**config.mk**
```make
export PLATFORM = asap7
export DESIGN_NAME = bridge_arbiter
export DESIGN_NICKNAME = d
export VERILOG_FILES = /design/src/rtl/bridge_arbiter_pkg.sv /design/src/rtl/arb_mux.sv /design/src/rtl/bridge_arbiter.sv
export SDC_FILE = /design/constraint.sdc
export NUM_CORES = 1
export LEC_CHECK = 0
export BUFFER_PORTS_ARGS = -buffer_cell BUFx2_ASAP7_75t_R
export CAP_MARGIN = 0
export CORE_MARGIN = 1.5
export CORE_UTILIZATION = 35
export CORNER = TC
export DETAILED_ROUTE_END_ITERATION = 6
export GPL_TIMING_DRIVEN = 1
export PLACE_DENSITY = 0.84
export SLEW_MARGIN = 20
export SYNTH_ARGS = -nofsm -noshare
export SYNTH_HDL_FRONTEND = slang
export SYNTH_SLANG_ARGS = --single-unit
```
**constraint.sdc**
```tcl
# times in ps, capacitances in fF
create_clock -name clk -period 360 [get_ports clk]
set_input_delay 36 -clock clk [delete_from_list [all_inputs] [get_ports clk]]
set_output_delay 36 -clock clk [all_outputs]
set_load 5 [all_outputs]
```
**src/rtl/bridge_arbiter_pkg.sv**
```systemverilog
// bridge_arbiter_pkg
// Shared definitions for the processor-side bridge arbiter: the FSM state
// encodings (also exported on the debug 'owner' port), the default burst
// limit, and a saturating increment used by the beat counter.
package bridge_arbiter_pkg;

   // Debug port values follow the enum encoding directly.
   typedef enum logic [1:0] {
      ARB_IDLE = 2'd0,
      ARB_OWN0 = 2'd1,
      ARB_OWN1 = 2'd2,
      ARB_TURN = 2'd3
   } arbState_e;

   localparam int ARB_MAX_BURST_DEFAULT = 8;

   // Counts up to 'limit' and then holds.
   function automatic logic [7:0] satInc8(input logic [7:0] cnt, input logic [7:0] limit);
      satInc8 = (cnt < limit) ? cnt + 8'd1 : cnt;
   endfunction

endpackage

```
**src/rtl/arb_mux.sv**
```systemverilog
// arb_mux
// Combinational 2:1 selector that drives the bridge's address, write-data
// and byte-enable inputs from the granted master. When neither grant is
// active every output is zero, so the bridge never sees a stray write.
// Ports:
//   gnt0, gnt1              grants from the arbiter FSM (mutually exclusive)
//   addr0/wd0/byteEn0       master 0 beat
//   addr1/wd1/byteEn1       master 1 beat
//   prAddr/prWd/prByteEn    selected beat towards the bridge
module arb_mux
   import bridge_arbiter_pkg::*;
(
   input  logic        gnt0,
   input  logic        gnt1,
   input  logic [31:0] addr0,
   input  logic [31:0] wd0,
   input  logic [3:0]  byteEn0,
   input  logic [31:0] addr1,
   input  logic [31:0] wd1,
   input  logic [3:0]  byteEn1,
   output logic [31:0] prAddr,
   output logic [31:0] prWd,
   output logic [3:0]  prByteEn
);

   // Zero unless a grant is active; gnt0 takes precedence only as a
   // tie-break, the FSM never raises both.
   always_comb begin
      prAddr   = '0;
      prWd     = '0;
      prByteEn = '0;
      if (gnt0) begin
         prAddr   = addr0;
         prWd     = wd0;
         prByteEn = byteEn0;
      end else if (gnt1) begin
         prAddr   = addr1;
         prWd     = wd1;
         prByteEn = byteEn1;
      end
   end

endmodule

```
**src/rtl/bridge_arbiter.sv**
```systemverilog
// bridge_arbiter
// Shares the single processor-side bridge port between master 0 (CPU data
// access) and master 1 (secondary bus master). Round-robin between the two
// with a bounded burst length; a granted beat completes in the same cycle.
// Ports:
//   clk, reset              clock and synchronous active-high reset
//   mX_req/addr/wd/byteen   master X beat request (byteen 0 = read)
//   mX_gnt                  beat completes when mX_req & mX_gnt
//   mX_rd                   bridge read data, valid for the granted master
//   PrAddr/PrWD/PrByteEn    towards the bridge, zero when nothing granted
//   PrRD                    read data from the bridge
//   owner                   debug view of the FSM state
module bridge_arbiter
   import bridge_arbiter_pkg::*;
#(
   parameter int MAX_BURST = ARB_MAX_BURST_DEFAULT
) (
   input  logic        clk,
   input  logic        reset,
   input  logic        m0_req,
   input  logic [31:0] m0_addr,
   input  logic [31:0] m0_wd,
   input  logic [3:0]  m0_byteen,
   output logic        m0_gnt,
   output logic [31:0] m0_rd,
   input  logic        m1_req,
   input  logic [31:0] m1_addr,
   input  logic [31:0] m1_wd,
   input  logic [3:0]  m1_byteen,
   output logic        m1_gnt,
   output logic [31:0] m1_rd,
   output logic [31:0] PrAddr,
   output logic [31:0] PrWD,
   output logic [3:0]  PrByteEn,
   input  logic [31:0] PrRD,
   output logic [1:0]  owner
);

   localparam logic [7:0] maxBurst8 = 8'(MAX_BURST);

   arbState_e  state;
   arbState_e  stateNext;
   logic [7:0] beatCnt;
   logic [7:0] beatCntNext;
   logic       last;
   logic       lastNext;
   logic       nextOwner;
   logic       nextOwnerNext;
   logic       burstDone;

   // The beat in flight is the last one allowed while the other master
   // waits. Using >= rather than == means an owner that already ran past
   // the limit alone still yields as soon as the other master shows up.
   assign burstDone = ({1'b0, beatCnt} + 9'd1) >= {1'b0, maxBurst8};

   // State register; reset returns to IDLE with master 1 marked as the
   // last owner so master 0 wins the first contention.
   always_ff @(posedge clk) begin
      if (reset) begin
         state     <= ARB_IDLE;
         beatCnt   <= '0;
         last      <= 1'b1;
         nextOwner <= 1'b0;
      end else begin
         state     <= stateNext;
         beatCnt   <= beatCntNext;
         last      <= lastNext;
         nextOwner <= nextOwnerNext;
      end
   end

   // Next-state and grant logic. Grants depend only on the state and the
   // owner's own request, never on the bridge read data.
   always_comb begin
      stateNext     = state;
      beatCntNext   = beatCnt;
      lastNext      = last;
      nextOwnerNext = nextOwner;
      m0_gnt        = 1'b0;
      m1_gnt        = 1'b0;
      case (state)
         ARB_IDLE: begin
            beatCntNext = '0;
            if (m0_req && m1_req) begin
               stateNext = last ? ARB_OWN0 : ARB_OWN1;
            end else if (m0_req) begin
               stateNext = ARB_OWN0;
            end else if (m1_req) begin
               stateNext = ARB_OWN1;
            end
         end
         ARB_OWN0: begin
            m0_gnt = m0_req;
            if (!m0_req) begin
               lastNext      = 1'b0;
               nextOwnerNext = 1'b1;
               stateNext     = m1_req ? ARB_TURN : ARB_IDLE;
            end else begin
               beatCntNext = satInc8(beatCnt, maxBurst8);
               if (m1_req && burstDone) begin
                  lastNext      = 1'b0;
                  nextOwnerNext = 1'b1;
                  stateNext     = ARB_TURN;
               end
            end
         end
         ARB_OWN1: begin
            m1_gnt = m1_req;
            if (!m1_req) begin
               lastNext      = 1'b1;
               nextOwnerNext = 1'b0;
               stateNext     = m0_req ? ARB_TURN : ARB_IDLE;
            end else begin
               beatCntNext = satInc8(beatCnt, maxBurst8);
               if (m0_req && burstDone) begin
                  lastNext      = 1'b1;
                  nextOwnerNext = 1'b0;
                  stateNext     = ARB_TURN;
               end
            end
         end
         ARB_TURN: begin
            // Dead cycle; the incoming owner may have given up meanwhile.
            beatCntNext = '0;
            if (nextOwner) begin
               stateNext = m1_req ? ARB_OWN1 : ARB_IDLE;
            end else begin
               stateNext = m0_req ? ARB_OWN0 : ARB_IDLE;
            end
         end
         default: begin
            stateNext = ARB_IDLE;
         end
      endcase
   end

   arb_mux uMux (
      .gnt0     (m0_gnt),
      .gnt1     (m1_gnt),
      .addr0    (m0_addr),
      .wd0      (m0_wd),
      .byteEn0  (m0_byteen),
      .addr1    (m1_addr),
      .wd1      (m1_wd),
      .byteEn1  (m1_byteen),
      .prAddr   (PrAddr),
      .prWd     (PrWD),
      .prByteEn (PrByteEn)
   );

   assign m0_rd = PrRD;
   assign m1_rd = PrRD;
   assign owner = state;

endmodule
```
## Word level (Yosys, flattened, before mapping)

Cells that the tools add are included.

- Bits in registers: 12
- Bits of input ports: 172
- Output and inout port bits: 136
- Word-level logic and storage cells: 61

- $add $sub $neg: 2
- $lt $le $gt $ge: 2
- Equal/unequal tests: 8
- Muxes and demuxes: 36
- Reductions and logical operators: 9

Operators by type and width:

| cell | number |
|---|---|
| $mux W32 | 4 |
| $mux W2 | 12 |
| $mux W8 | 3 |
| $pmux W8 S3 | 1 |
| $mux W1 | 11 |
| $add A8 B1 Y9 const B | 1 |
| $ge A9 B4 Y1 const B | 1 |
| $add A8 B1 Y8 const B | 1 |
| $lt A8 B4 Y1 const B | 1 |
| $mux W4 | 2 |
| $pmux W2 S4 | 1 |
| $ne A3 B3 Y1 const B | 2 |
| $reduce_and A3 Y1 | 2 |
| $eq A2 B2 Y1 const B | 2 |
| $ne A2 B2 Y1 const B | 2 |
| $ne A4 B4 Y1 const B | 1 |
| $pmux W1 S2 | 2 |
| $logic_and A1 B1 Y1 | 3 |
| $eq A2 B1 Y1 const B | 1 |
| $logic_not A2 Y1 | 1 |
| $reduce_and A2 Y1 | 1 |
| $reduce_bool A2 Y1 | 1 |
| $reduce_or A2 Y1 | 1 |

## Depth between registers and ports, before layout

Gate-level depths: netlist of run 1.

- Depth after elaboration: 6
- Gate-level depth with buffers: 7

## By module

Synthesis of run 1 repeated with hierarchy kept, for this count alone.

- Cell total of the unflattened synthesis: 376
- Area, all modules: 39.512 um^2

Modules (own cells, without submodules):

| module | instances | cells each | area an instance (um^2) |
|---|---|---|---|
| arb_mux | 1 | 227 | 23.561 |
| bridge_arbiter | 1 | 149 | 15.951 |

## Worst setup path before layout of run 1

Ideal clock, no wire load.

- Path type: reg2out
- Start point: register state[0], in the netlist owner[0]
- End point: output PrAddr[22]
- Arrival time: 225.2 ps
- Required time: 324.0 ps
- Setup slack: 98.8 ps
- Stages on the path, launching flop included: 7
- Path buffers: 2
- Path through: DFFHQNx1 > BUFx6f > INVx5 > OR3x2 > INVx3 > BUFx3 > AO22x1

- Longest elaborated chain between the ends: 4
- Elaborated cells between the ends (all ways): 6

Ends and longest elaborated chain:

| element | line | text |
|---|---|---|
| start, declared | bridge_arbiter.sv:41 | `arbState_e state;` |
| start signal, assigned | bridge_arbiter.sv:65 | `state <= stateNext;` |
| $eq A2 B2 Y1 | bridge_arbiter.sv:81 | `case (state)` |
| $mux W1 | bridge_arbiter.sv:81 |  |
| via m1_gnt | bridge_arbiter.sv:30 | `output logic m1_gnt,` |
| $mux W32 | arb_mux.sv:36 | `end else if (gnt1) begin` |
| $mux W32 | arb_mux.sv:32 | `if (gnt0) begin` |
| end, declared | bridge_arbiter.sv:32 | `output logic [31:0] PrAddr,` |

The timed path passes the listed nets, and every way through them passes these cells.

## Final worst setup path of run 1

- Start point: register state[0], in the netlist owner[0]
- End point: output PrAddr[26]

- Longest elaborated chain between the ends: 4
- Elaborated cells between the ends (all ways): 6

Ends and longest elaborated chain:

| element | line |
|---|---|
| $eq A2 B2 Y1 | bridge_arbiter.sv:81 |
| $mux W1 | bridge_arbiter.sv:81 |
| $mux W32 | arb_mux.sv:36 |
| $mux W32 (*) | arb_mux.sv:32 |

Mark *: on every way between the ends. The rest lies on a longest branch, timed or not.

==> results.yml, run 1 <==
status:
  outcome: "completed"
global_route:
  grt_pass1_vias: 2810
  global_route.overflow_total: 0
  grt_first_pass_wirelength_mm: 1.667
  grt_max_degree: 71
  track_usage_pct: 9.713
sta:
  period_needed_ps: 353.5
  final-max-slew-violation-count: 0
  summed_negative_setup_slack_over_all_endpoints_ps: 0
  setup_violations: 0
  final.setup_skew_ps: 3.436
  maxSlewHeadroom_pct: 57.12
  setup_repair_after_global_routing_missed_its_margin: "no"
  worst_slack_ps: 6.535
  max_clock_freq_mhz: 2829
  whs_ps: 11.80
  final_min_period_over_clock_period_pct: 98.18
  finalHoldViolCount: 0
  max_slew.worst_pin.slew_ps: 137.2
worst_hold_path:
  worstHoldPathCells: 2
  timing.hold.worst.start: "reset"
  min_to: "nextOwner"
  hold_path_class: "primary input to register"
logic_synthesis:
  flops_latches_synth: 12
  synth_nets: 404
  synth.avg_cell_area_um2: 0.1150
  synth_commonest_cells: "78 x BUFx2_ASAP7_75t_R, 58 x AO22x1_ASAP7_75t_R, 12 x DFFHQNx1_ASAP7_75t_R"
  yosys.area.top_type: "AO22x1_ASAP7_75t_R"
  async_flop_share_pct: 0
  sequential_fraction_of_the_synthesis_area_pct: 13.11
  ys_top_cells_by_area: "AO22x1_ASAP7_75t_R 29%, BUFx2_ASAP7_75t_R 21%, DFFHQNx1_ASAP7_75t_R 13%, AO22x2_ASAP7_75t_R 5.5%, AO31x2_ASAP7_75t_R 2.6%"
  syn_inst: 232
  syn_area_um2: 26.68
  postSynth.topFlopCell: "DFFHQNx1_ASAP7_75t_R"
  yosysWarnings: 1
  synth_cell_types: 35
  yosys.area.top_type_share_pct: 28.52
  most_frequently_used_cell_type_in_the_post_synthesis_netlist: "BUFx2_ASAP7_75t_R"
power:
  power.leakage_nw: 34.13
  power.ir.vdd_worst_v: 0.002156
  power_per_cell_area_nw_per_um2: 11440
clock_tree:
  tritoncts_clock_tree: "built"
  worstSkewPairLatency_ps: 43
  h_tree_lvls: 1
  cts_max_path_buffers: 2
  cts_buffers: 3
  clock_sinks: 12
  setup_fix_buffers_added_after_clock_tree_synthesis: 0
  clock-root-buffer: "BUFx2_ASAP7_75t_R"
  clkTransAtPathRegs_ps: 26
detailed_routing:
  dr.first_iter.drc_count: 56
  drc_errors: 0
  ant_nets: 0
  routed-via-count: 2980
  avgRoutedWirePerCell_um: 2.841
  routed_wl_mm: 1.219
  vias_per_inst: 6.946
  detail_route.first_pass.iterations: 2
critical_path:
  worst-r2r-setup-slack_ps: 89
  timing.rr.end: "beatCnt[0]"
  ff2ff_path_depth: 6
  crit_path_max_fanout: 70
  end_kind: "primary output"
  critical_path.reg2reg.startpoint: "owner[0]"
  start_kind: "register"
  crit_arrival_ps: 317
  worstPathRequired_ps: 324
  crit_type: "register to primary output"
place:
  dp_worst_setup_slack_ps: 63.04
  portBuffers: 211
  detailedPlacementHpwl_mm: 1.080
  post-place-cells: 425
  globalplace.congestion: 0.5761
final_layout:
  design.final.nets: 540
  antennaDiodeCount: 0
  fill_cells: 378
  layout_stage_area_growth_over_the_synthesis_result_pct: 43.12
  final_layout_size_suffix_gt1_share_pct: 68.94
  layout.cells.non_filler: 429
floorplanning:
  initial_core_util_pct: 36.67
  die_h_um: 11.73
  dieWidth_um: 11.73
  design.core.area_um2: 72.77
  dieArea_um2: 137.6
  rows: 31
  ios: 308
job:
  drv.max_cap_violation_count: 0
## how the worst max path moves through the flow
stage | to | slack [ps] | start | depth (start not counted)
floorplan | PrAddr[22] | 99 | owner[0] | 6
global placement | PrAddr[30] | 68 | owner[0] | 5
detailed placement | PrWD[0] | 63 | owner[0] | 5
CTS | PrWD[0] | 11 | owner[0] | 5
global route | PrWD[0] | 9 | owner[0] | 5
finish | PrAddr[26] | 7 | owner[0] | 5
## state kept, by name, indices dropped and copies added (netlist names)
signal,count
beatCnt,8
last,1
nextOwner,1
owner,2
## per-layer routing
| metal | global-route usage, % | wire length, um | up-vias |
|---|---|---|---|
| M3 | 15.08 | 425 | 311 |
| M7 | 0 | 0 | - |
| M2 | 17.02 | 342 | 1379 |
| M5 | 7.386 | 179 | 40 |
| M6 | 1.425 | 17 | 2 |
| M1 | - | - | 1074 |
| M4 | 8.650 | 252 | 174 |
## layout make-up
class | count | area [um^2] | area share, %
Sequential cell | 12 | 3.499 | 9.164
Multi-Input combinational cell | 124 | 16.21 | 42.46
Tap cell | 62 | 1.808 | 4.735
Clock buffer | 4 | 0.3353 | 0.8782
Timing Repair Buffer | 214 | 15.64 | 40.97
Inverter | 13 | 0.6853 | 1.795
## per-stage QoR
step / power, mW / utilization [%] / cell area, um^2
2_1_floorplan: 0.3503 / - / 26.68
3_3_place_gp: 0.4080 / 51.99 / 37.84
3_5_place_dp: 0.4113 / 51.99 / 37.84
4_1_cts: 0.4376 / 52.45 / 38.17
5_1_grt: 0.4513 / 52.47 / 38.19
6_report: 0.4370 / 52.47 / 38.19
## layout by cell type, fill, tap and decap left out, drive strengths merged, types with 3 or more instances in the layout
cell / count
OR2: 5
DFFHQN: 12
AO21: 5
NAND2: 3
BUF: 218
NOR2: 5
INV: 13
OR3: 6
AO22: 68
AOI21: 5
AO31: 3
## repair_timing
action / in CTS / in global routing
setup endpoints to repair: 0 / 45
gates resized for setup: 0 / 1
hold buffers: 0 / 0
## power breakdown
group / switching, mW / internal (mW)
combinational: 0.210 / 0.139
sequential: 0.00722 / 0.0529
clock: 0.0146 / 0.0136
## worst max-delay path, stage by stage, from the launching register on
cell                  delay (ps)
DFFHQNx1_ASAP7_75t_R          70
INVx5_ASAP7_75t_R             18
OR3x2_ASAP7_75t_R             47
INVx4_ASAP7_75t_R             37
AO22x1_ASAP7_75t_R            39
BUFx2_ASAP7_75t_R             30
## logic make-up after synthesis
logic type / after synthesis / share of synthesized area [%]
fa+ha+maj: 1 / 0.4918
buf+inv: 96 / 26.12
simple gates: 29 / 12.40
flops: 12 / 13.11
compound gates: 93 / 47.27
xor+xnor: 1 / 0.6011
Power figures use the tool's default switching activity.
==> run 2, diff against run 1 <==
Settings changed: BUFFER_PORTS_ARGS -buffer_cell BUFx2_ASAP7_75t_R to -buffer_cell BUFx4_ASAP7_75t_R.
==> results.yml, run 2 (same netlist as run 1, synthesis figures left out) <==
sta:
  final_min_period_over_clock_period_pct: 95.53
  period_needed_ps: 343.9
  finalHoldViolCount: 0
  max_slew.worst_pin.slew_ps: 131.4
  maxSlewHeadroom_pct: 58.95
  final.setup_skew_ps: 2.279
  max_clock_freq_mhz: 2908
  setup_repair_after_global_routing_missed_its_margin: "no"
  final-max-slew-violation-count: 0
  setup_violations: 0
  summed_negative_setup_slack_over_all_endpoints_ps: 0
clock_tree:
  h_tree_lvls: 1
  cts_buffers: 3
  tritoncts_clock_tree: "built"
  postCtsHoldBufs: 0
  clock_sinks: 12
  clkTransAtPathRegs_ps: 21
  worstSkewPairLatency_ps: 40
  clock-root-buffer: "BUFx2_ASAP7_75t_R"
  cts_max_path_buffers: 2
final_layout:
  postLayoutCoreUtil_pct: 60.65
  layout_stage_area_growth_over_the_synthesis_result_pct: 65.41
  most_frequent_standard_cell_in_the_layout_excluding_fill_and_tap_cells: "BUFx4_ASAP7_75t_R"
  design.final.nets: 539
  layout_common_cells: "211 x BUFx4_ASAP7_75t_R, 58 x AO22x1_ASAP7_75t_R, 12 x DFFHQNx1_ASAP7_75t_R, 10 x INVx1_ASAP7_75t_R, 10 x AO22x2_ASAP7_75t_R"
  max_flop_register: "beatCnt"
  area_taken_by_flip_flops_and_latches_um2: 3.499
  largest_register_ff_count: 8
  fill_cells: 386
  multiInputGateArea_um2: 16.21
  final_layout_size_suffix_gt1_share_pct: 68.77
  antennaDiodeCount: 0
floorplanning:
  rows: 31
  design.core.area_um2: 72.77
  dieWidth_um: 11.73
  die_h_um: 11.73
  dieArea_um2: 137.6
  initial_core_util_pct: 36.67
  ios: 308
detailed_routing:
  routed_wl_mm: 1.245
  vias_per_inst: 6.888
  ant_nets: 0
  avgRoutedWirePerCell_um: 2.916
  dr.first_iter.drc_count: 114
  routed-via-count: 2941
  drc_errors: 0
  detail_route.first_pass.iterations: 3
power:
  pwr-share-seq_pct: 12.6
  power.leakage_nw: 46.84
  power_report.internal_total_mw: 0.2496
  power.ir.vdd_worst_v: 0.003787
  p_sw_share_pct: 47.84
  power_per_cell_area_nw_per_um2: 10840
  combPwrFrac_pct: 83.1
  net_switching_power_mw: 0.2289
  clkPwrFrac_pct: 4.3
critical_path:
  slowest_delay_ps: 69
  start_kind: "register"
  worstPathRequired_ps: 324
  master_of_the_slowest_instance_on_the_critical_path: "DFFHQNx1_ASAP7_75t_R"
  crit_arrival_ps: 308
  crit_path_max_fanout: 70
  end_kind: "primary output"
  timing.critical_path.cells: "INVx5 > OR3x2 > INVx4 > AO22x1 > BUFx4"
  crit_type: "register to primary output"
job:
  drv.max_cap_violation_count: 0
place:
  portBuffers: 211
  detailedPlacementHpwl_mm: 1.105
  globalplace.congestion: 0.5765
global_route:
  track_usage_pct: 10.04
  grt.m3_usage_pct: 14.66
  gr_m4_demand_resource_pct: 8.708
  grt.busiest_layer: "M2"
  grt_max_degree: 71
  grt_pass1_vias: 2724
  grt_first_pass_wirelength_mm: 1.704
  global_route.overflow_total: 0
  grt_util_m2_pct: 18.43
worst_hold_path:
  hold_path_class: "primary input to register"
status:
  outcome: "completed"
[run 2: changes by cell type in the layout (fill, tap and decap cells not counted)]
cell                before  now
BUFx4_ASAP7_75t_R        0  211
BUFx2_ASAP7_75t_R      214    3
BUFx4f_ASAP7_75t_R       1    0
BUFx3_ASAP7_75t_R        3    2
[run 2: cell type report]
type	count	area share, %
Timing Repair Buffer	213	49.19
Sequential cell	12	7.929
Clock buffer	3	0.4955
Multi-Input combinational cell	124	36.74
Tap cell	62	4.096
Inverter	13	1.553
[run 2: worst paths after layout]
path	start	end	slack (ps)	cells after the start
max	owner[0]	PrAddr[26]	16	5
min	reset	nextOwner	17	2
max reg2reg	owner[0]	beatCnt[0]	110	5
min reg2reg	beatCnt[1]	beatCnt[1]	55	1
[run 2: power groups by stage]
| stage | Clock [mW] | Sequential [mW] | Combinational (mW) |
|---|---|---|---|
| 2_1_floorplan | 0 | 0.0610 | 0.289 |
| 4_1_cts | 0.0213 | 0.0603 | 0.399 |
| 3_5_place_dp | 0 | 0.0621 | 0.399 |
| 3_3_place_gp | 0 | 0.0619 | 0.397 |
| 5_1_grt | 0.0225 | 0.0606 | 0.412 |
| 6_report | 0.0208 | 0.0603 | 0.397 |
[run 2: timing repair]
item	4_1_cts	5_1_grt
setup buffers	0	0
gates resized for setup	0	1
setup endpoints to repair	0	38
[run 2: worst max-delay path: cells and delay by family, from the launching register on]
family,cells,cell delay (ps)
buffers and inverters,3,83
flip-flops,1,69
AND/OR/NAND/NOR,1,47
AO/OA/AOI/OAI,1,38
[run 2: stage by stage]
step	hold WS [ps]	cell area (um^2)	power, mW	setup slack (ps)	std cells
finish	17.26	44.13	0.4786	16.07	427
detailed placement	55.54	43.90	0.4611	62.95	424
global placement	54.67	43.90	0.4591	64.97	424
CTS	15.72	44.12	0.4810	14.86	427
floorplan	53.30	26.68	0.3503	98.79	232
global route	15.46	44.13	0.4951	6.897	427
[run 2: layer usage]
metal | part of all wire, % | vias to the layer above | wire, um
M7 | 0 | - | 0
M5 | 16 | 39 | 198
M2 | 31 | 1363 | 385
M1 | - | 1071 | -
M4 | 19 | 170 | 241
M3 | 32 | 298 | 402
M6 | 1.4 | 0 | 17
==> run 3, diff against run 2 <==
Settings changed: CORE_MARGIN 1.5 to default.
==> results.yml, run 3 (same netlist as run 1, synthesis figures left out) <==
clock_tree:
  clock_sinks: 12
  cts_max_path_buffers: 2
  worstSkewPairLatency_ps: 42
  tritoncts_clock_tree: "built"
  clock-root-buffer: "BUFx2_ASAP7_75t_R"
  cts_buffers: 3
  clkTransAtPathRegs_ps: 24
  setup_fix_buffers_added_after_clock_tree_synthesis: 0
  h_tree_lvls: 1
  postCtsHoldBufs: 0
sta:
  max_slew.worst_pin.slew_ps: 134.1
  final.setup_skew_ps: 3.629
  setup_repair_after_global_routing_missed_its_margin: "no"
  final-max-slew-violation-count: 0
  period_needed_ps: 341.8
  setup_violations: 0
  worst_slack_ps: 18.18
  final_min_period_over_clock_period_pct: 94.95
  maxSlewHeadroom_pct: 58.10
  finalHoldViolCount: 0
  summed_negative_setup_slack_over_all_endpoints_ps: 0
  max_clock_freq_mhz: 2926
detailed_routing:
  vias_per_inst: 6.826
  ant_nets: 0
  routed_wl_mm: 1.121
  detail_route.first_pass.iterations: 4
  dr.first_iter.drc_count: 66
  avgRoutedWirePerCell_um: 2.607
  routed-via-count: 2935
  drc_errors: 0
final_layout:
  largest_register_ff_count: 8
  design.final.nets: 539
  layout_common_cells: "211 x BUFx4_ASAP7_75t_R, 58 x AO22x1_ASAP7_75t_R, 12 x DFFHQNx1_ASAP7_75t_R, 10 x INVx1_ASAP7_75t_R, 10 x AO22x2_ASAP7_75t_R"
  antennaDiodeCount: 0
  final_layout_size_suffix_gt1_share_pct: 68.85
  max_flop_register: "beatCnt"
  most_frequent_standard_cell_in_the_layout_excluding_fill_and_tap_cells: "BUFx4_ASAP7_75t_R"
  layout_stage_area_growth_over_the_synthesis_result_pct: 66.07
place:
  dp_worst_setup_slack_ps: 63.47
  detailedPlacementHpwl_um: 975.2
  globalplace.congestion: 0.5696
  portBuffers: 211
critical_path:
  end_kind: "primary output"
  start_kind: "register"
  worstPathRequired_ps: 324
  crit_path_max_fanout: 70
  crit_type: "register to primary output"
  crit_arrival_ps: 306
power:
  power.leakage_nw: 46.98
  power_per_cell_area_nw_per_um2: 10850
  power.ir.vdd_worst_v: 0.002855
global_route:
  grt_pass1_vias: 2866
  grt_first_pass_wirelength_mm: 1.578
  global_route.overflow_total: 0
  track_usage_pct: 11.18
  grt_max_degree: 71
floorplanning:
  initial_core_util_pct: 35.52
  dieArea_um2: 115.2
  design.core.area_um2: 75.12
  ios: 308
  rows: 32
  die_h_um: 10.73
  dieWidth_um: 10.73
status:
  outcome: "completed"
job:
  drv.max_cap_violation_count: 0
worst_hold_path:
  hold_path_class: "primary input to register"
## run 3: cell count changes in the layout (fill, tap and decap cells not counted), sizes merged
cell  change
BUF       +1
## run 3: cell type report
cell class / instances / area [um^2]
sequential: 12 / 3.499
inverter: 13 / 0.6853
timing repair buffer: 213 / 21.71
fill: 402 / 30.81
tap: 64 / 1.866
clock buffer: 4 / 0.3353
multi-input combinational: 124 / 16.21
## run 3: layer usage
metal  GRT usage (%)  wire length [um]
M2             20.23               299
M3             17.11               377
M4             11.80               281
M5             7.082               156
M6            0.6300                 5
M7                 0                 0
## run 3: power by group
group          internal [mW]  switching (mW)  total, mW
combinational          0.188           0.206      0.394
clock                 0.0136          0.0135     0.0271
sequential            0.0530         0.00700     0.0600
## run 3: critical path, cell delays in order, from the launching register on
cell                  delay, ps
DFFHQNx1_ASAP7_75t_R         69
INVx5_ASAP7_75t_R            18
OR3x2_ASAP7_75t_R            47
INVx4_ASAP7_75t_R            41
AO22x1_ASAP7_75t_R           37
BUFx4_ASAP7_75t_R            31
## run 3: per-stage QoR
stage	hold slack [ps]	cell area (um^2)	util [%]	instances	power, mW
after global routing	13.60	44.31	58.99	430	0.4970
final	15.60	44.31	58.99	430	0.4808
after global placement	55.10	43.96	58.52	426	0.4543
after CTS	14.35	44.29	58.97	430	0.4829
after detailed placement	56.23	43.96	58.52	426	0.4564
after floorplan	53.30	26.68	-	232	0.3503
## run 3: what timing repair did
item,in CTS,in global routing
gates resized for setup,0,1
setup endpoints to repair,0,38
hold endpoints to repair,0,0
## run 3: worst paths after layout
path	slack (ps)	to	cells after the start	start
max	18	PrAddr[31]	5	owner[0]
min	16	nextOwner	2	reset
max reg2reg	87	beatCnt[0]	5	owner[0]
min reg2reg	56	beatCnt[1]	1	beatCnt[1]
